This design was run with modified .lib files in place of the original ASAP7 PDK's. Gate delays, capacitances and power were changed (see the excerpt below), so these are not the results of the original ASAP7. The PDK's .lef, .gds and wire RC files are unchanged.

File: src/rtl/tdm_pkg.sv
// tdm_pkg
//   Definitions shared by the TDM mux/demux pair.
//   - tdm_state_t : framing state of the receive side (HUNT searching, LOCK aligned)
//   - TDM_NCH     : default number of channels (slots) per frame
//   - TDM_WIDTH   : default bits per sample
package tdm_pkg;

   typedef enum logic {
      HUNT = 1'b0,
      LOCK = 1'b1
   } tdm_state_t;

   localparam int TDM_NCH   = 4;
   localparam int TDM_WIDTH = 8;

endpackage

File: src/rtl/tdm_slot_ctr.sv
// tdm_slot_ctr
//   Slot position and consecutive-miss counter for the TDM demux.
//   Ports:
//     clk, rst   : clock, synchronous active-high reset
//     clear      : slot <= 0, miss <= 0 (loss of lock)
//     load0      : a slot-0 sample was written; slot <= 1 and
//                  miss <= miss+1 when miss_inc, else miss <= 0
//     inc        : a nonzero slot was written; slot <= slot+1 (wraps mod NCH)
//     miss_inc   : qualifies load0 (slot 0 arrived without in_sof)
//     slot       : slot index expected for the next sample
//     miss       : consecutive frames whose slot 0 lacked in_sof
//   Priority: rst/clear > load0 > inc.
module tdm_slot_ctr #(
   parameter int NCH    = 4,
   parameter int MISS_W = 2,
   localparam int SW    = $clog2(NCH)
) (
   input  logic              clk,
   input  logic              rst,
   input  logic              clear,
   input  logic              load0,
   input  logic              inc,
   input  logic              miss_inc,
   output logic [SW-1:0]     slot,
   output logic [MISS_W-1:0] miss
);

   always_ff @(posedge clk) begin
      if (rst || clear) begin
         slot <= '0;
         miss <= '0;
      end else if (load0) begin
         slot <= SW'(1);
         miss <= miss_inc ? (miss + MISS_W'(1)) : '0;
      end else if (inc) begin
         // NCH is a power of two, so the natural overflow is the wrap to slot 0.
         slot <= slot + SW'(1);
      end
   end

endmodule

File: src/rtl/tdm_demux4.sv
// tdm_demux4
//   Receive side of the TDM path: locks onto the frame marked by in_sof,
//   steers each accepted sample into its channel register and flags
//   complete, aligned frames. Recovers from misplaced in_sof (err_frame)
//   and drops lock after SYNC_MISS_MAX consecutive frames whose slot 0
//   lacked in_sof.
//   Ports:
//     clk, rst     : clock, synchronous active-high reset
//     in_valid     : one sample accepted per valid cycle
//     in_data      : sample
//     in_sof       : start of frame, qualified by in_valid
//     ch_data      : channel registers, ch k = [k*WIDTH +: WIDTH]
//     ch_strobe    : one-hot pulse, channel k written this cycle
//     frame_valid  : pulse, ch_data holds a complete aligned frame
//     locked       : high while in LOCK (also the FSM state observation point)
//     err_frame    : pulse, in_sof seen at a nonzero slot
//   Handshake: no backpressure. A sample is taken on every rising edge with
//   in_valid=1; its effect is visible on the outputs right after that edge.
//   All pulses are single-cycle and are 0 after an edge with in_valid=0.
module tdm_demux4
   import tdm_pkg::*;
#(
   parameter int WIDTH         = TDM_WIDTH,
   parameter int NCH           = TDM_NCH,
   parameter int SYNC_MISS_MAX = 2
) (
   input  logic                 clk,
   input  logic                 rst,
   input  logic                 in_valid,
   input  logic [WIDTH-1:0]     in_data,
   input  logic                 in_sof,
   output logic [NCH*WIDTH-1:0] ch_data,
   output logic [NCH-1:0]       ch_strobe,
   output logic                 frame_valid,
   output logic                 locked,
   output logic                 err_frame
);

   localparam int SW = $clog2(NCH);
   localparam int MW = $clog2(SYNC_MISS_MAX + 1);

   tdm_state_t    state;
   tdm_state_t    state_next;
   logic [SW-1:0] slot;
   logic [MW-1:0] miss;

   logic          wr_en;
   logic [SW-1:0] wr_idx;
   logic          err_next;
   logic          ctr_clear;
   logic          ctr_load0;
   logic          ctr_inc;
   logic          ctr_miss_inc;

   tdm_slot_ctr #(
      .NCH    (NCH),
      .MISS_W (MW)
   ) u_slot_ctr (
      .clk      (clk),
      .rst      (rst),
      .clear    (ctr_clear),
      .load0    (ctr_load0),
      .inc      (ctr_inc),
      .miss_inc (ctr_miss_inc),
      .slot     (slot),
      .miss     (miss)
   );

   always_ff @(posedge clk) begin
      if (rst) begin
         state <= HUNT;
      end else begin
         state <= state_next;
      end
   end

   always_comb begin
      state_next   = state;
      wr_en        = 1'b0;
      wr_idx       = '0;
      err_next     = 1'b0;
      ctr_clear    = 1'b0;
      ctr_load0    = 1'b0;
      ctr_inc      = 1'b0;
      ctr_miss_inc = 1'b0;
      if (in_valid) begin
         case (state)
            HUNT: begin
               // Samples without in_sof are discarded until alignment is found.
               if (in_sof) begin
                  wr_en      = 1'b1;
                  ctr_load0  = 1'b1;
                  state_next = LOCK;
               end
            end
            LOCK: begin
               if (slot == '0) begin
                  if (in_sof) begin
                     wr_en     = 1'b1;
                     ctr_load0 = 1'b1;
                  end else if (miss == MW'(SYNC_MISS_MAX - 1)) begin
                     // This miss reaches the limit: drop the sample and re-hunt.
                     ctr_clear  = 1'b1;
                     state_next = HUNT;
                  end else begin
                     wr_en        = 1'b1;
                     ctr_load0    = 1'b1;
                     ctr_miss_inc = 1'b1;
                  end
               end else if (in_sof) begin
                  // Misplaced sof: abandon the partial frame and restart at slot 0.
                  err_next  = 1'b1;
                  wr_en     = 1'b1;
                  ctr_load0 = 1'b1;
               end else begin
                  wr_en   = 1'b1;
                  wr_idx  = slot;
                  ctr_inc = 1'b1;
               end
            end
            default: begin
               state_next = HUNT;
            end
         endcase
      end
   end

   // Slots only advance on in-order writes and every restart goes through a
   // fresh slot-0 write, so a write to the last slot closes an aligned frame.
   always_ff @(posedge clk) begin
      if (rst) begin
         ch_data     <= '0;
         ch_strobe   <= '0;
         frame_valid <= 1'b0;
         err_frame   <= 1'b0;
      end else begin
         ch_strobe <= '0;
         if (wr_en) begin
            ch_data[wr_idx*WIDTH +: WIDTH] <= in_data;
            ch_strobe[wr_idx]              <= 1'b1;
         end
         frame_valid <= wr_en && (wr_idx == SW'(NCH - 1));
         err_frame   <= err_next;
      end
   end

   assign locked = (state == LOCK);

endmodule

File: config.mk
export PLATFORM = asap7
export DESIGN_NAME = tdm_demux4
export DESIGN_NICKNAME = d
export VERILOG_FILES = /design/src/rtl/tdm_pkg.sv /design/src/rtl/tdm_slot_ctr.sv /design/src/rtl/tdm_demux4.sv
export SDC_FILE = /design/constraint.sdc
export NUM_CORES = 1
export LEC_CHECK = 0
export BUFFER_PORTS_ARGS = -buffer_cell BUFx4_ASAP7_75t_R
export CAP_MARGIN = 20
export CORE_ASPECT_RATIO = 1.25
export CORE_MARGIN = 2.5
export CORE_UTILIZATION = 45
export CORNER = WC
export DETAILED_ROUTE_END_ITERATION = 10
export GPL_ROUTABILITY_DRIVEN = 0
export PLACE_DENSITY = 0.68
export SLEW_MARGIN = 20
export SYNTH_ARGS = -nofsm -noshare
export SYNTH_HDL_FRONTEND = slang
export SYNTH_SLANG_ARGS = --single-unit
export WC_NLDM_LIB_FILES = /design/modified/asap7sc7p5t_AO_RVT_SS_nldm_211120.lib /design/modified/asap7sc7p5t_INVBUF_RVT_SS_nldm_220122.lib /design/modified/asap7sc7p5t_OA_RVT_SS_nldm_211120.lib /design/modified/asap7sc7p5t_SIMPLE_RVT_SS_nldm_211120.lib /design/modified/asap7sc7p5t_SEQ_RVT_SS_nldm_220123.lib
File: constraint.sdc
# times in ps, capacitances in fF
create_clock -name clk -period 450 [get_ports clk]
set_input_delay 0 -clock clk [delete_from_list [all_inputs] [get_ports clk]]
set_output_delay 0 -clock clk [all_outputs]
set_load 0.5 [all_outputs]
File: asap7_excerpts/config.mk
# Some lines of asap7/config.mk
# The design's config.mk overrides what is set with ?=.
export DONT_USE_CELLS          = *x1p*_ASAP7* *xp*_ASAP7*
export DONT_USE_CELLS          += SDF* ICG*
export IO_PLACER_H             ?= M4
export IO_PLACER_V             ?= M5
export PLACE_DENSITY ?= 0.60
export MIN_ROUTING_LAYER       ?= M2
export MIN_CLK_ROUTING_LAYER   ?= M4
export MAX_ROUTING_LAYER       ?= M7
File: asap7_excerpts/tech.lef
# Some lines of asap7/lef/asap7_tech_1x_201209.lef
LAYER M2
  TYPE ROUTING ;
  DIRECTION HORIZONTAL ;
  WIDTH 0.018 ;
  PITCH 0.045 0.036 ;
END M2
LAYER M3
  TYPE ROUTING ;
  DIRECTION VERTICAL ;
  PITCH 0.036 ;
  WIDTH 0.018 ;
END M3
LAYER M4
  TYPE ROUTING ;
  DIRECTION HORIZONTAL ;
  PITCH 0.048 ;
  WIDTH 0.024 ;
END M4
LAYER M5
  TYPE ROUTING ;
  DIRECTION VERTICAL ;
  PITCH 0.048 ;
  WIDTH 0.024 ;
END M5
LAYER M6
  TYPE ROUTING ;
  DIRECTION HORIZONTAL ;
  PITCH 0.064 ;
  WIDTH 0.032 ;
END M6
LAYER M7
  TYPE ROUTING ;
  DIRECTION VERTICAL ;
  PITCH 0.064 ;
  WIDTH 0.032 ;
  TYPE ROUTING ;
  DIRECTION VERTICAL ;
END M7
# Some lines of asap7/lef/asap7sc7p5t_28_R_1x_220121a.lef
SITE asap7sc7p5t
  CLASS CORE ;
  SIZE 0.054 BY 0.270 ;
END asap7sc7p5t
File: asap7_excerpts/setRC.tcl
# Some lines of asap7/setRC.tcl
# Resistance in kohm and capacitance in fF, per um of wire. Final timing uses extracted values instead.
set_layer_rc -layer M2 -resistance 4.62311E-02 -capacitance 1.84542E-01
set_layer_rc -layer M3 -resistance 3.63251E-02 -capacitance 1.53955E-01
set_layer_rc -layer M4 -resistance 2.03083E-02 -capacitance 1.89434E-01
set_layer_rc -layer M5 -resistance 1.93005E-02 -capacitance 1.71593E-01
set_layer_rc -layer M6 -resistance 1.18619E-02 -capacitance 1.76146E-01
set_layer_rc -layer M7 -resistance 1.25311E-02 -capacitance 1.47030E-01
set_wire_rc -signal -resistance 3.23151E-02 -capacitance 1.73323E-01
set_wire_rc -clock -resistance 5.13971E-02 -capacitance 1.44549E-01
File: asap7_excerpts/modified/cells.lib
/* modified .lib (not the original values) */
/* An excerpt, not the whole library; the values are the modified ones that the flow read. Cells:
   for some kinds of gate, the type with the most instances after synthesis (run 1). It also covers
   part of the worst setup path after layout (run 1). Some of that path's arcs have their delay
   table, with only the index points near the path's slews and loads. The other tables are samples,
   cut to their first index points. All files have the units and conditions of the first. Everything
   else is left out. */
/* /design/modified/asap7sc7p5t_AO_RVT_SS_nldm_211120.lib (modified) */
library (asap7sc7p5t_AO_RVT_SS_nldm_211120) {
  delay_model : table_lookup;
  capacitive_load_unit (1,ff);
  leakage_power_unit : "1pW";
  time_unit : "1ps";
  voltage_unit : "1V";
  nom_voltage : 0.63;
  lu_table_template (delay_template_7x7_x1) {
    variable_1 : input_net_transition;
    variable_2 : total_output_net_capacitance;
  }
  cell (AO21x1_ASAP7_75t_R) {
    area : 0.08748;
    leakage_power () {
      value : 1340.28;
    }
    pin (Y) {
      direction : output;
      function : "(A1 * A2) + (B)";
      timing () {
        related_pin : "A1";
        timing_sense : positive_unate;
        timing_type : combinational;
        cell_rise (delay_template_7x7_x1) {
          index_1 ("40, 80, 160, 320");
          index_2 ("0.72, 1.44, 2.88");
          values ( \
            "22.1459, 25.7186, 32.2901", \
            "26.5403, 30.1598, 36.8338", \
            "32.7145, 36.5028, 43.2714", \
            "41.1765, 45.2696, 52.3286" \
          );
        }
      }
    }
    pin (A1) {
      direction : input;
      capacitance : 0.499071;
    }
    pin (A2) {
      direction : input;
      capacitance : 0.512404;
    }
    pin (B) {
      direction : input;
      capacitance : 0.513267;
    }
  }
}
/* /design/modified/asap7sc7p5t_INVBUF_RVT_SS_nldm_220122.lib (modified) */
library (asap7sc7p5t_INVBUF_RVT_SS_nldm_211120) {
  lu_table_template (delay_template_7x7_x1) {
    variable_1 : input_net_transition;
    variable_2 : total_output_net_capacitance;
  }
  cell (BUFx2_ASAP7_75t_R) {
    area : 0.0729;
    leakage_power () {
      value : 1244.69;
    }
    pin (Y) {
      direction : output;
      function : "A";
      timing () {
        related_pin : "A";
        timing_sense : positive_unate;
        timing_type : combinational;
        cell_rise (delay_template_7x7_x1) {
          index_1 ("5, 10");
          index_2 ("1.44, 2.88");
          values ( \
            "15.3765, 18.714", \
            "16.5716, 19.9241" \
          );
        }
      }
    }
    pin (A) {
      direction : input;
      capacitance : 0.430525;
    }
  }
  cell (INVx1_ASAP7_75t_R) {
    area : 0.04374;
    leakage_power () {
      value : 445.51;
    }
    pin (Y) {
      direction : output;
      function : "!A";
      timing () {
        related_pin : "A";
        timing_sense : negative_unate;
        timing_type : combinational;
        cell_rise (delay_template_7x7_x1) {
          index_1 ("5, 10");
          index_2 ("0.72, 1.44");
          values ( \
            "11.029, 16.2319", \
            "12.9931, 18.2319" \
          );
        }
      }
    }
    pin (A) {
      direction : input;
      capacitance : 0.572978;
    }
  }
}
/* /design/modified/asap7sc7p5t_OA_RVT_SS_nldm_211120.lib (modified) */
library (asap7sc7p5t_OA_RVT_SS_nldm_211120) {
  lu_table_template (delay_template_7x7_x1) {
    variable_1 : input_net_transition;
    variable_2 : total_output_net_capacitance;
  }
  power_lut_template (power_template_7x7_x1) {
    variable_1 : input_transition_time;
    variable_2 : total_output_net_capacitance;
  }
  cell (OAI21x1_ASAP7_75t_R) {
    area : 0.11664;
    leakage_power () {
      value : 1641.92;
    }
    pin (Y) {
      direction : output;
      function : "(!A1 * !A2) + (!B)";
      timing () {
        related_pin : "A2";
        timing_sense : negative_unate;
        timing_type : combinational;
        cell_rise (delay_template_7x7_x1) {
          index_1 ("40, 80, 160");
          index_2 ("5.76, 11.52, 23.04");
          values ( \
            "64.5653, 106.562, 190.21", \
            "76.2852, 118.343, 202.006", \
            "95.0636, 141.149, 225.198" \
          );
        }
      }
      internal_power () {
        related_pin : "B";
        when : "(!A1 * A2)";
        rise_power (power_template_7x7_x1) {
          index_1 ("5, 10, 20");
          index_2 ("0.72, 1.44, 2.88");
          values ( \
            "0.182219, 0.184499, 0.1865", \
            "0.17898, 0.181255, 0.184481", \
            "0.174612, 0.177677, 0.179826" \
          );
        }
      }
    }
    pin (A1) {
      direction : input;
      capacitance : 1.20304;
    }
    pin (A2) {
      direction : input;
      capacitance : 1.02301;
    }
    pin (B) {
      direction : input;
      capacitance : 1.36605;
    }
  }
}
/* /design/modified/asap7sc7p5t_SIMPLE_RVT_SS_nldm_211120.lib (modified) */
library (asap7sc7p5t_SIMPLE_RVT_SS_nldm_211120) {
  lu_table_template (delay_template_7x7_x1) {
    variable_1 : input_net_transition;
    variable_2 : total_output_net_capacitance;
  }
  power_lut_template (power_template_7x7_x1) {
    variable_1 : input_transition_time;
    variable_2 : total_output_net_capacitance;
  }
  cell (AND3x1_ASAP7_75t_R) {
    area : 0.08748;
    leakage_power () {
      value : 1206.24;
    }
    pin (Y) {
      direction : output;
      function : "(A * B * C)";
      timing () {
        related_pin : "A";
        timing_sense : positive_unate;
        timing_type : combinational;
        cell_rise (delay_template_7x7_x1) {
          index_1 ("5, 10, 20");
          index_2 ("0.72, 1.44, 2.88");
          values ( \
            "27.5085, 32.5128, 41.1943", \
            "28.5469, 33.5216, 42.228", \
            "30.9271, 35.9164, 44.6167" \
          );
        }
      }
    }
    pin (A) {
      direction : input;
      capacitance : 0.619995;
    }
    pin (B) {
      direction : input;
      capacitance : 0.57758;
    }
    pin (C) {
      direction : input;
      capacitance : 0.576688;
    }
  }
  cell (NAND2x1_ASAP7_75t_R) {
    area : 0.08748;
    leakage_power () {
      value : 815.92;
    }
    pin (Y) {
      direction : output;
      function : "(!A) + (!B)";
    }
    pin (A) {
      direction : input;
      capacitance : 1.07288;
    }
    pin (B) {
      direction : input;
      capacitance : 1.07236;
    }
  }
  cell (NAND2x2_ASAP7_75t_R) {
    area : 0.1458;
    pin (Y) {
      direction : output;
      function : "(!A) + (!B)";
      timing () {
        related_pin : "B";
        timing_sense : negative_unate;
        timing_type : combinational;
        cell_fall (delay_template_7x7_x1) {
          index_1 ("40, 80, 160");
          index_2 ("1.44, 2.88");
          values ( \
            "14.2331, 18.2893", \
            "18.2301, 23.8383", \
            "22.9166, 30.6251" \
          );
        }
      }
    }
    pin (A) {
      direction : input;
      capacitance : 2.07782;
    }
    pin (B) {
      direction : input;
      capacitance : 2.2167;
    }
  }
  cell (NOR2x1_ASAP7_75t_R) {
    area : 0.08748;
    leakage_power () {
      value : 946.771;
    }
    pin (Y) {
      direction : output;
      function : "(!A * !B)";
      timing () {
        related_pin : "A";
        timing_sense : negative_unate;
        timing_type : combinational;
        cell_rise (delay_template_7x7_x1) {
          index_1 ("5, 10, 20");
          index_2 ("0.72, 1.44");
          values ( \
            "9.06405, 12.0866", \
            "10.1249, 13.1699", \
            "11.9614, 15.0292" \
          );
        }
      }
    }
    pin (A) {
      direction : input;
      capacitance : 0.864989;
    }
    pin (B) {
      direction : input;
      capacitance : 0.879202;
    }
  }
  cell (OR3x1_ASAP7_75t_R) {
    area : 0.08748;
    leakage_power () {
      value : 733.061;
    }
    pin (Y) {
      direction : output;
      function : "(A) + (B) + (C)";
      timing () {
        related_pin : "C";
        timing_sense : positive_unate;
        timing_type : combinational;
        cell_fall (delay_template_7x7_x1) {
          index_1 ("10, 20, 40");
          index_2 ("5.76, 11.52, 23.04");
          values ( \
            "46.0969, 63.8389, 98.4932", \
            "47.3184, 65.0715, 99.7468", \
            "49.5953, 67.3308, 101.994" \
          );
        }
      }
      internal_power () {
        related_pin : "C";
        rise_power (power_template_7x7_x1) {
          index_1 ("5, 10, 20");
          index_2 ("0.72, 1.44, 2.88");
          values ( \
            "0.0385865, 0.0399705, 0.0410622", \
            "0.0378153, 0.0391997, 0.0403648", \
            "0.0359238, 0.0370891, 0.0383175" \
          );
        }
      }
    }
    pin (A) {
      direction : input;
      capacitance : 0.571146;
    }
    pin (B) {
      direction : input;
      capacitance : 0.531339;
    }
    pin (C) {
      direction : input;
      capacitance : 0.531881;
    }
  }
}
/* /design/modified/asap7sc7p5t_SEQ_RVT_SS_nldm_220123.lib (modified) */
library (asap7sc7p5t_SEQ_RVT_SS_nldm_220123) {
  lu_table_template (delay_template_7x7) {
    variable_1 : input_net_transition;
    variable_2 : total_output_net_capacitance;
  }
  power_lut_template (passive_power_template_7x1) {
    variable_1 : input_transition_time;
  }
  cell (DFFHQNx1_ASAP7_75t_R) {
    area : 0.2916;
    leakage_power () {
      value : 3431.58;
    }
    pin (QN) {
      direction : output;
      function : "IQN";
      timing () {
        related_pin : "CLK";
        timing_sense : non_unate;
        timing_type : rising_edge;
        cell_rise (delay_template_7x7) {
          index_1 ("10, 20, 40, 80");
          index_2 ("5.76, 11.52");
          values ( \
            "86.2107, 115.472", \
            "89.0436, 118.299", \
            "94.275, 123.534", \
            "102.256, 131.508" \
          );
        }
      }
    }
    pin (CLK) {
      direction : input;
      capacitance : 0.491302;
      internal_power () {
        when : "(!D * !QN)";
        fall_power (passive_power_template_7x1) {
          index_1 ("5, 10, 20");
          values ( \
            "0.374581, 0.372835, 0.369435" \
          );
        }
      }
    }
    pin (D) {
      direction : input;
      capacitance : 0.577199;
    }
    ff (IQN,IQNN) {
      clocked_on : "CLK";
      next_state : "!D";
    }
  }
}
Results with the modified .lib:
## Use of the excerpt's cells after synthesis (run 1)

Instances and area:

| library cell | number | total area (um2) |
|---|---|---|
| DFFHQNx1 | 43 | 12.539 |
| INVx1 | 42 | 1.837 |
| OR3x1 | 29 | 2.537 |
| OAI21x1 | 25 | 2.916 |
| AO21x1 | 12 | 1.050 |
| AND3x1 | 11 | 0.962 |
| NAND2x1 | 9 | 0.787 |
| NOR2x1 | 9 | 0.787 |
| BUFx2 | 9 | 0.656 |
| NAND2x2 | 1 | 0.146 |
| other types (20) | 41 | 5.540 |
| total | 231 | 29.758 |

## Cell delays on the worst setup path of the routed design (run 1)

Loads are pin plus wire capacitance. Wire resistance can move a delay away from a plain table lookup.

| launch | value |
|---|---|
| path kind | flip-flop to flip-flop |
| clock arrival at the launching flip-flop | 49.7 ps |

Arc by arc:

| library cell | timing arc | edges | input wire delay (ps) | input transition (ps) | fanout | load capacitance (fF) | arc delay (ps) | arrival at the output (ps) |
|---|---|---|---|---|---|---|---|---|
| DFFHQNx1 | CLK->QN | rise->rise | 0.0 | 39.9 | 7 | 7.35 | 102.1 | 151.8 |
| NAND2x2 | B->Y | rise->fall | 0.5 | 94.4 | 4 | 2.64 | 24.0 | 176.2 |
| OR3x1 | C->Y | fall->fall | 0.3 | 28.1 | 10 | 7.15 | 51.7 | 228.2 |
| OAI21x1 | A2->Y | fall->rise | 1.1 | 53.7 | 10 | 6.89 | 76.7 | 306.0 |
| AO21x1 | A1->Y | rise->rise | 0.5 | 130.1 | 1 | 0.68 | 30.2 | 336.7 |

| end of the path | value |
|---|---|
| arrival time | 336.7 ps |
| data required time | 485.6 ps |
| path slack | 148.9 ps |

Results with the modified .lib:
==> results of run 1 <==
==> Yosys cell counts (all sizes together) <==
cell type | count | area, µm²
AND3 | 12 | 1.06
AOI221 | 1 | 0.204
AO21 | 12 | 1.05
OR3 | 29 | 2.54
INV | 46 | 2.08
AOI21 | 1 | 0.117
NOR2 | 9 | 0.787
OAI21 | 25 | 2.92
OA211 | 8 | 0.933
DFFHQN | 43 | 12.5
NAND2 | 10 | 0.933
AOI211 | 1 | 0.175
OR2 | 1 | 0.0875
OR4 | 2 | 0.219
AO221 | 1 | 0.146
AND2 | 7 | 0.758
AND5 | 4 | 0.991
OA21 | 3 | 0.306
BUF | 16 | 1.91
==> flip-flops by register name, summed over array words and instances, names as in the netlist <==
| register | flops |
|---|---|
| ch_data | 32 |
| ch_strobe | 4 |
| u_slot_ctr.miss | 2 |
| u_slot_ctr.slot | 2 |
| err_frame | 1 |
| frame_valid | 1 |
| locked | 1 |
==> area by class of cell <==
class                   count  area [µm²]  share of cell area
repair buffers             64        6.14               0.165
clock buffers               8        1.36              0.0364
well taps                  64        1.87              0.0502
flip-flops and latches     43        12.5               0.337
inverters                  46        2.08              0.0560
multi-input cells         126        13.2               0.355
==> logic make-up after synthesis <==
logic type / count (synthesis) / synth area share
flops: 43 / 0.421
compound gates: 52 / 0.196
simple gates: 74 / 0.248
buf+inv: 62 / 0.134
==> how the worst max path moves through the flow <==
| stage | start | end | slack [ps] | cells after the start |
|---|---|---|---|---|
| final | u_slot_ctr.slot[0] | ch_data[3] | 149 | 4 |
| after global routing | u_slot_ctr.slot[0] | ch_data[1] | 137 | 4 |
| after CTS | u_slot_ctr.slot[0] | ch_data[3] | 152 | 4 |
| after detailed placement | u_slot_ctr.slot[0] | ch_data[4] | 155 | 4 |
| after global placement | u_slot_ctr.slot[0] | ch_data[3] | 156 | 4 |
| after floorplan | u_slot_ctr.slot[1] | ch_data[0] | 207 | 6 |
==> critical path, cell delays in order, from the launching register on <==
cell and delay (ps):
DFFHQNx1 102, NAND2x2 24, OR3x1 52, OAI21x1 77
AO21x1 30
==> power by group <==
group / internal, mW / leakage [nW] / total (mW) / switching (mW)
sequential: 0.0757 / 120 / 0.0777 / 0.00187
combinational: 0.00836 / 314 / 0.0196 / 0.0109
clock: 0.0438 / 17.6 / 0.0742 / 0.0304
total: 0.128 / 451 / 0.172 / 0.0432
==> routing by layer <==
layer	track usage	up-vias	wire length, µm
M7	0	-	0
M6	0	0	0
M5	0.0174	0	31
M4	0.0182	36	49
M3	0.0935	105	328
M2	0.0906	1103	235
M1	-	862	-
==> metrics by stage <==
| stage | util | cells | power, mW | hold slack [ps] | setup slack (ps) |
|---|---|---|---|---|---|
| floorplan | - | 231 | 0.0943 | 21.5 | 207 |
| global placement | 0.563 | 330 | 0.0992 | 43.4 | 156 |
| detailed placement | 0.563 | 330 | 0.0991 | 43.7 | 155 |
| CTS | 0.600 | 351 | 0.173 | 0.269 | 152 |
| global route | 0.600 | 351 | 0.176 | 0.0714 | 137 |
| finish | 0.600 | 351 | 0.172 | 2.57 | 149 |
==> metrics.txt, run 1 <==
status finished clean; initial DRC count 80; FF+latch count, synth 43; Setup violations, final 0; Post-route DRC 0; root buffer cell BUFx2; Period Utilization, post-route 0.669; sum of negative setup slack 0 ps; diode count 0; Critical Path End Type flip-flop; share of cells above drive strength 1 0.352; r2r startpoint u_slot_ctr.slot[0]; hold crit path type in2reg; Mapped Area between 20 and 30 µm²; clk_skew approximately 5.8 ps; Synth Warn # 1; synth unique cells 30; # resized after CTS 0; dpl hpwl around 500 µm; leakage power between 400 and 500 nW; Detail Route Antenna Nets 0; # IOs between 50 and 60; Initial Util 0.480; cell count after synthesis 231; P&R area growth vs syn 25.0%; final hold violation count 0; setup bufs post-CTS 0; Hold Crit Endpoint err_frame; routed vias/inst 6.00; Cell Area, Placed ~35 µm²; end of the worst register-to-register path ch_data[3]; WP data arrival between 300 and 400 ps; syn_nets between 200 and 250; Req. time, crit path between 400 and 500 ps; Rel. slew slack 0.593; vias roughly 2100; Critical Path Start Type flip-flop; hold path cells 3; Pwr per Cell Area between 4000 and 5000 mW/mm²; total track usage 0.0453; die area between 150 and 200 µm²; vias in the first global route 1946; clock sink count 43; hold-fix buffer count after cts 13; IO buf count 50; drt first pass iters 3; Slew Viols, Final 0; start point of the worst hold path in_valid; row count 32; die span in y ~14 µm; total CTS buffers 5; DR WL/cell around 1.8 µm; reg2reg path depth 4; VDD IR-drop max around 1800 µV; unrepaired setup endpoints after global routing false; die width roughly 12 µm; final worst path period need about 300 ps; mean area per synthesized cell 0.129 µm²; Core Box Area roughly 62 µm²; CTS tree done; most common cell after layout, fill and taps aside BUFx4; reg-to-reg slack, setup 149 ps; largest net degree at the start of global routing 37; crit-path max FO 10; Routed WL roughly 650 µm; latest clock arrival within the worst-skew pair 50 ps; Seq/Total Area, Yosys 0.421; H-tree Lvls 2; clk slew on worst S/H paths 40 ps; first-pass GRT wire length approximately 1000 µm; kind of critical path reg2reg; post-layout instance area approximately 37 µm²; total gr overflow 0; FMAX between 3 and 4 GHz; Nets 298; max_cap viols 0; filler instances 346; most frequent cells in the layout BUFx4, DFFHQNx1, INVx1; CTS max path bufs 2; Tightest Pin Transition ~130 ps
Power figures use the tool's default switching activity.
==> inputs of run 2 (changes only) <==
--- a/config.mk
+++ b/config.mk
@@ -13,7 +13,7 @@
 export CORNER = WC
 export DETAILED_ROUTE_END_ITERATION = 10
 export GPL_ROUTABILITY_DRIVEN = 0
-export PLACE_DENSITY = 0.68
+export PLACE_DENSITY = 0.71
 export SLEW_MARGIN = 20
 export SYNTH_ARGS = -nofsm -noshare
 export SYNTH_HDL_FRONTEND = slang
==> constraint.sdc (replaced) <==
# times in ps, capacitances in fF
create_clock -name clk -period 250 [get_ports clk]
set_input_delay 0 -clock clk [delete_from_list [all_inputs] [get_ports clk]]
set_output_delay 0 -clock clk [all_outputs]
set_load 0.5 [all_outputs]
Results with the modified .lib:
==> run 2 against run 1 <==
Against the previous run: clock power grew 29%; sequential share of layout area fell by 0.47 points; flip-flop and latch count is the same; combinational power is 100% higher; final area rose by 1.4%; clock skew fell by 0.63 ps.
==> metrics.txt, run 2 (synthesis results as in run 1) <==
fin cells 362 (+3.1%); latest clock arrival within the worst-skew pair 50 ps (about the same); clock sink count 43 (unchanged); vias in the first global route 1948 (+0.10%); filler instances 342 (-1.2%); die width 12.3 µm (unchanged); Slew Viols, Final 0 (unchanged); total track usage 0.0459 (+0.000511); total gr overflow 0 (unchanged); hold crit path type in2reg; Initial Util 0.480 (unchanged); most frequent cells in the layout BUFx4, DFFHQNx1, INVx1; P&R area growth vs syn 26.8%; reg-to-reg slack, setup 7 ps (-142 ps); reg2reg path depth 5 (+1); H-tree Lvls 2 (unchanged); die area 173 µm² (unchanged); max_cap viols 0 (unchanged); Post-route DRC 0 (unchanged); wl on M2 235 µm (unchanged); Pwr per Cell Area 7240 mW/mm² (+57%); Hold Crit Endpoint err_frame; top flop regs ch_data (32), ch_strobe (4); WL M4 59 µm (+20%); Nets 309 (+3.7%); start point of the worst hold path in_sof; Rel. slew slack 0.672 (+0.0786); Detail Route Antenna Nets 0 (unchanged); sum of negative setup slack 0 ps (unchanged); unrepaired setup endpoints after global routing false; Placed Cells 338 (+2.4%); Core Box Area 62.1 µm² (unchanged); Routed WL 635 µm (-1.6%); M3 wire len 307 µm (-6.4%); Largest register FFs 32 (unchanged); # IOs 51 (unchanged); total CTS buffers 5 (unchanged); clk_skew 5.18 ps (-0.633 ps); FMAX 4.11 GHz (+24%); clk slew on worst S/H paths 41 ps (about the same); Setup violations, final 0 (unchanged); routed vias/inst 5.84 (-2.7%); Post-Route Utilization 0.608 (+0.00846); DR WL/cell 1.75 µm (-4.5%); Critical Path End Type flip-flop; share of cells above drive strength 1 0.379 (+0.0273); leakage power 457 nW (+1.4%); r2r startpoint u_slot_ctr.slot[0]; CTS tree done; initial DRC count 85 (+6.3%); CTS max path bufs 2 (unchanged); Period Utilization, post-route 0.974 (+0.304); Biggest register ch_data; die span in y 14.1 µm (unchanged); root buffer cell BUFx2; final worst path period need 243 ps (-57.7 ps); Tightest Pin Transition 105 ps (-25.2 ps); Req. time, crit path 281 ps (-204 ps); kind of critical path reg2reg; vias 2113 (+0.33%); drt first pass iters 3 (unchanged); most common cell after layout, fill and taps aside BUFx4; first-pass GRT wire length 1.02 mm (+2.3%); hold path cells 3 (unchanged); crit-path max FO 8 (-2); row count 32 (unchanged); final hold violation count 0 (unchanged); VDD IR-drop max 2480 µV (+36%); status finished clean; Critical Path Start Type flip-flop; diode count 0 (unchanged); end of the worst register-to-register path ch_data[21]; IO buf count 50 (unchanged); WP data arrival 275 ps (-62 ps); dpl hpwl 496 µm (-1.1%); largest net degree at the start of global routing 26 (-30%)
## run 2: layout make-up
| type | instances | area (µm²) | area share |
|---|---|---|---|
| inverter | 46 | 2.08 | 0.0553 |
| sequential | 43 | 12.5 | 0.332 |
| multi-input combinational | 126 | 13.2 | 0.351 |
| timing repair buffer | 75 | 7.13 | 0.189 |
| clock buffer | 7 | 0.773 | 0.0205 |
| clock inverter | 1 | 0.102 | 0.00270 |
| tap | 64 | 1.87 | 0.0495 |
## run 2: layer usage
layer | share of wire | global-route usage | vias up
M5 | 0.050 | 0.0158 | 0
M7 | 0 | 0 | -
M6 | 0 | 0 | 0
M1 | - | - | 884
M4 | 0.093 | 0.0215 | 31
M3 | 0.48 | 0.0912 | 99
M2 | 0.37 | 0.0944 | 1099
## run 2: how the worst max path moves through the flow
stage / startpoint / depth (start not counted) / end
global placement: locked / 4 / ch_strobe[3]
finish: u_slot_ctr.slot[0] / 5 / ch_data[21]
global route: u_slot_ctr.slot[0] / 5 / ch_data[23]
floorplan: u_slot_ctr.slot[1] / 6 / ch_data[0]
detailed placement: locked / 4 / ch_strobe[3]
CTS: u_slot_ctr.slot[0] / 5 / ch_data[5]
## run 2: timing repair
action	in CTS	in global routing
endpoints found under the hold margin	13	1
endpoints found under the setup margin	0	36
resized for setup	0	1
setup buffers	0	1
hold buffers	14	1
## run 2: where the power goes
part           leakage [nW]  switching, mW  internal (mW)  total [mW]
clock network          9.83         0.0551         0.0405      0.0956
logic                   328         0.0215         0.0176      0.0394
registers               120        0.00197          0.136       0.138
total                   457         0.0785          0.194       0.273
## run 2: critical path, stage by stage (launching register included)
cell and delay [ps]:
DFFHQNx1 70, BUFx6f 23, AND2x4 23, OR4x1 39, OR2x2 39, OAI21x1 28
## run 2: metrics by stage
stage                     setup slack (ps)  hold WS (ps)  power (mW)  instance area, µm²
after floorplan                       6.82          21.5       0.169                29.8
after global placement                5.95          27.9       0.180                35.7
after detailed placement              8.74          27.8       0.180                35.7
after CTS                             1.58         0.981       0.275                37.6
after global routing                 0.925         0.141       0.283                37.7
final                                 6.60          3.40       0.273                37.7
==> inputs of run 3 (changes only) <==
--- a/config.mk
+++ b/config.mk
@@ -7,13 +7,16 @@
 export LEC_CHECK = 0
 export BUFFER_PORTS_ARGS = -buffer_cell BUFx4_ASAP7_75t_R
 export CAP_MARGIN = 20
+export CELL_PAD_IN_SITES_DETAIL_PLACEMENT = 1
+export CELL_PAD_IN_SITES_GLOBAL_PLACEMENT = 1
 export CORE_ASPECT_RATIO = 1.25
 export CORE_MARGIN = 2.5
-export CORE_UTILIZATION = 45
+export CORE_UTILIZATION = 38
 export CORNER = WC
+export CTS_BUF_LIST = BUFx16f_ASAP7_75t_R
 export DETAILED_ROUTE_END_ITERATION = 10
 export GPL_ROUTABILITY_DRIVEN = 0
-export PLACE_DENSITY = 0.71
+export PLACE_DENSITY = 0.76
 export SLEW_MARGIN = 20
 export SYNTH_ARGS = -nofsm -noshare
 export SYNTH_HDL_FRONTEND = slang
Results with the modified .lib:
==> run 3 against run 2 <==
Against the previous run: routed wire length rose by 8.8%; via count fell by 1.2%; cell count decreased by 1.9%; count of clock-buffer cells in the layout down 1; register-to-register slack better by 5 ps.
==> metrics.txt, run 3 (synthesis results as in run 1) <==
Period Utilization, post-route 0.954 (-0.0200); drt first pass iters 4 (+1); Largest register FFs 32 (unchanged); kind of critical path reg2reg; root buffer cell BUFx16f; most frequent cells in the layout BUFx4, DFFHQNx1, INVx1; final hold violation count 0 (unchanged); H-tree Lvls 2 (unchanged); dpl ws -4.79 ps (-13.5 ps); Slew Viols, Final 0 (unchanged); Initial Util 0.402 (-0.0774); Post-Route Utilization 0.517 (-0.0906); diode count 0 (unchanged); die width 12.9 µm (+5.2%); Biggest register ch_data; Rel. slew slack 0.725 (+0.0534); dpl hpwl 549 µm (+11%); # IOs 51 (unchanged); first-pass GRT wire length 1.09 mm (+7.4%); CTS max path bufs 2 (unchanged); FMAX 4.19 GHz (+2.1%); DR WL/cell 1.95 µm (+11%); Nets 296 (-4.2%); total gr overflow 0 (unchanged); total track usage 0.0440 (-0.00185); Post-route DRC 0 (unchanged); final worst path period need 238 ps (-5.00 ps); row count 35 (+9.4%); routed vias/inst 5.88 (+0.77%); total CTS buffers 5 (unchanged); share of cells above drive strength 1 0.354 (-0.0248); vias 2088 (-1.2%); latest clock arrival within the worst-skew pair 34 ps (-15 ps); P&R area growth vs syn 28.7%; crit-path max FO 10 (+2); M3 wire len 361 µm (+18%); vias in the first global route 2125 (+9.1%); Detail Route Antenna Nets 0 (unchanged); VDD IR-drop max 4410 µV (+78%); largest net degree at the start of global routing 26 (unchanged); top flop regs ch_data (32), ch_strobe (4); initial DRC count 56 (-34%); Req. time, crit path 279 ps (-3 ps); WP data arrival 267 ps (-8 ps); Core Box Area 74.0 µm² (+19%); final setup margin 11.6 ps (+5.00 ps); status finished clean; clock sink count 43 (unchanged); Routed WL 691 µm (+8.8%); leakage power 472 nW (+3.3%); wl on M2 244 µm (+3.8%); Setup violations, final 0 (unchanged); die span in y 14.9 µm (+5.7%); max_cap viols 0 (unchanged); hold crit path type in2reg; Critical Path Start Type flip-flop; IO buf count 50 (unchanged); Pwr per Cell Area 9670 mW/mm² (+33%); unrepaired setup endpoints after global routing false; CTS tree done; clk_skew 2.27 ps (-2.91 ps); sum of negative setup slack 0 ps (unchanged); Tightest Pin Transition 87.9 ps (-17.1 ps); clk slew on worst S/H paths 12 ps (-29 ps); most common cell after layout, fill and taps aside BUFx4; Critical Path End Type flip-flop; WL M4 52 µm (-12%); die area 192 µm² (+11%)
==> run 3: cell count changes in the layout (fill, tap and decap cells not counted), sizes merged <==
cell and delta:
BUF -14, INV +1
==> run 3: what timing repair did <==
| item | 4_1_cts | 5_1_grt |
|---|---|---|
| hold buffers | 1 | 0 |
| resized for setup | 0 | 2 |
| setup buffers | 1 | 0 |
| hold endpoints to repair | 1 | 0 |
| endpoints found under the setup margin | 15 | 16 |
==> run 3: worst max-delay path, cell delays in order (launching register included) <==
cell and delay [ps]:
DFFHQNx1 62, BUFx6f 22, NAND2x2 12, OR3x2 48, OA211x2 62, AO21x1 24
==> run 3: metrics by stage <==
stage / std cells / area (µm²) / hold slack (ps) / power, mW
final: 355 / 38.3 / 5.43 / 0.370
after global routing: 355 / 38.3 / 7.57 / 0.379
after CTS: 355 / 38.3 / 4.34 / 0.372
after detailed placement: 345 / 36.0 / 28.3 / 0.182
after global placement: 345 / 36.0 / 28.3 / 0.181
after floorplan: 231 / 29.8 / 21.5 / 0.169
==> run 3: layout make-up <==
| class | instances | area [µm²] |
|---|---|---|
| multi-input combinational | 126 | 13.3 |
| inverter | 46 | 2.08 |
| clock inverter | 2 | 0.190 |
| fill | 511 | 35.7 |
| sequential | 43 | 12.5 |
| timing repair buffer | 62 | 6.25 |
| tap | 70 | 2.04 |
| clock buffer | 6 | 1.92 |
==> run 3: routing by layer <==
metal  global-route usage  vias up  share of wire
M7                      0        -              0
M6                      0        0              0
M5                 0.0160        0          0.048
M4                 0.0177       33          0.075
M3                 0.0946       86           0.52
M2                 0.0841     1111           0.35
M1                      -      858              -
==> run 3: worst paths after layout <==
path	startpoint	to	slack [ps]	cells after the start
min	rst	u_slot_ctr.miss[1]	5	3
max	u_slot_ctr.slot[0]	ch_data[2]	12	5
max reg2reg	u_slot_ctr.slot[0]	ch_data[2]	12	5
min reg2reg	u_slot_ctr.miss[1]	u_slot_ctr.miss[1]	69	1
==> run 3: power breakdown <==
group	switching [mW]	internal, mW	total (mW)
sequential	0.00220	0.139	0.142
clock	0.0688	0.122	0.191
combinational	0.0211	0.0159	0.0373
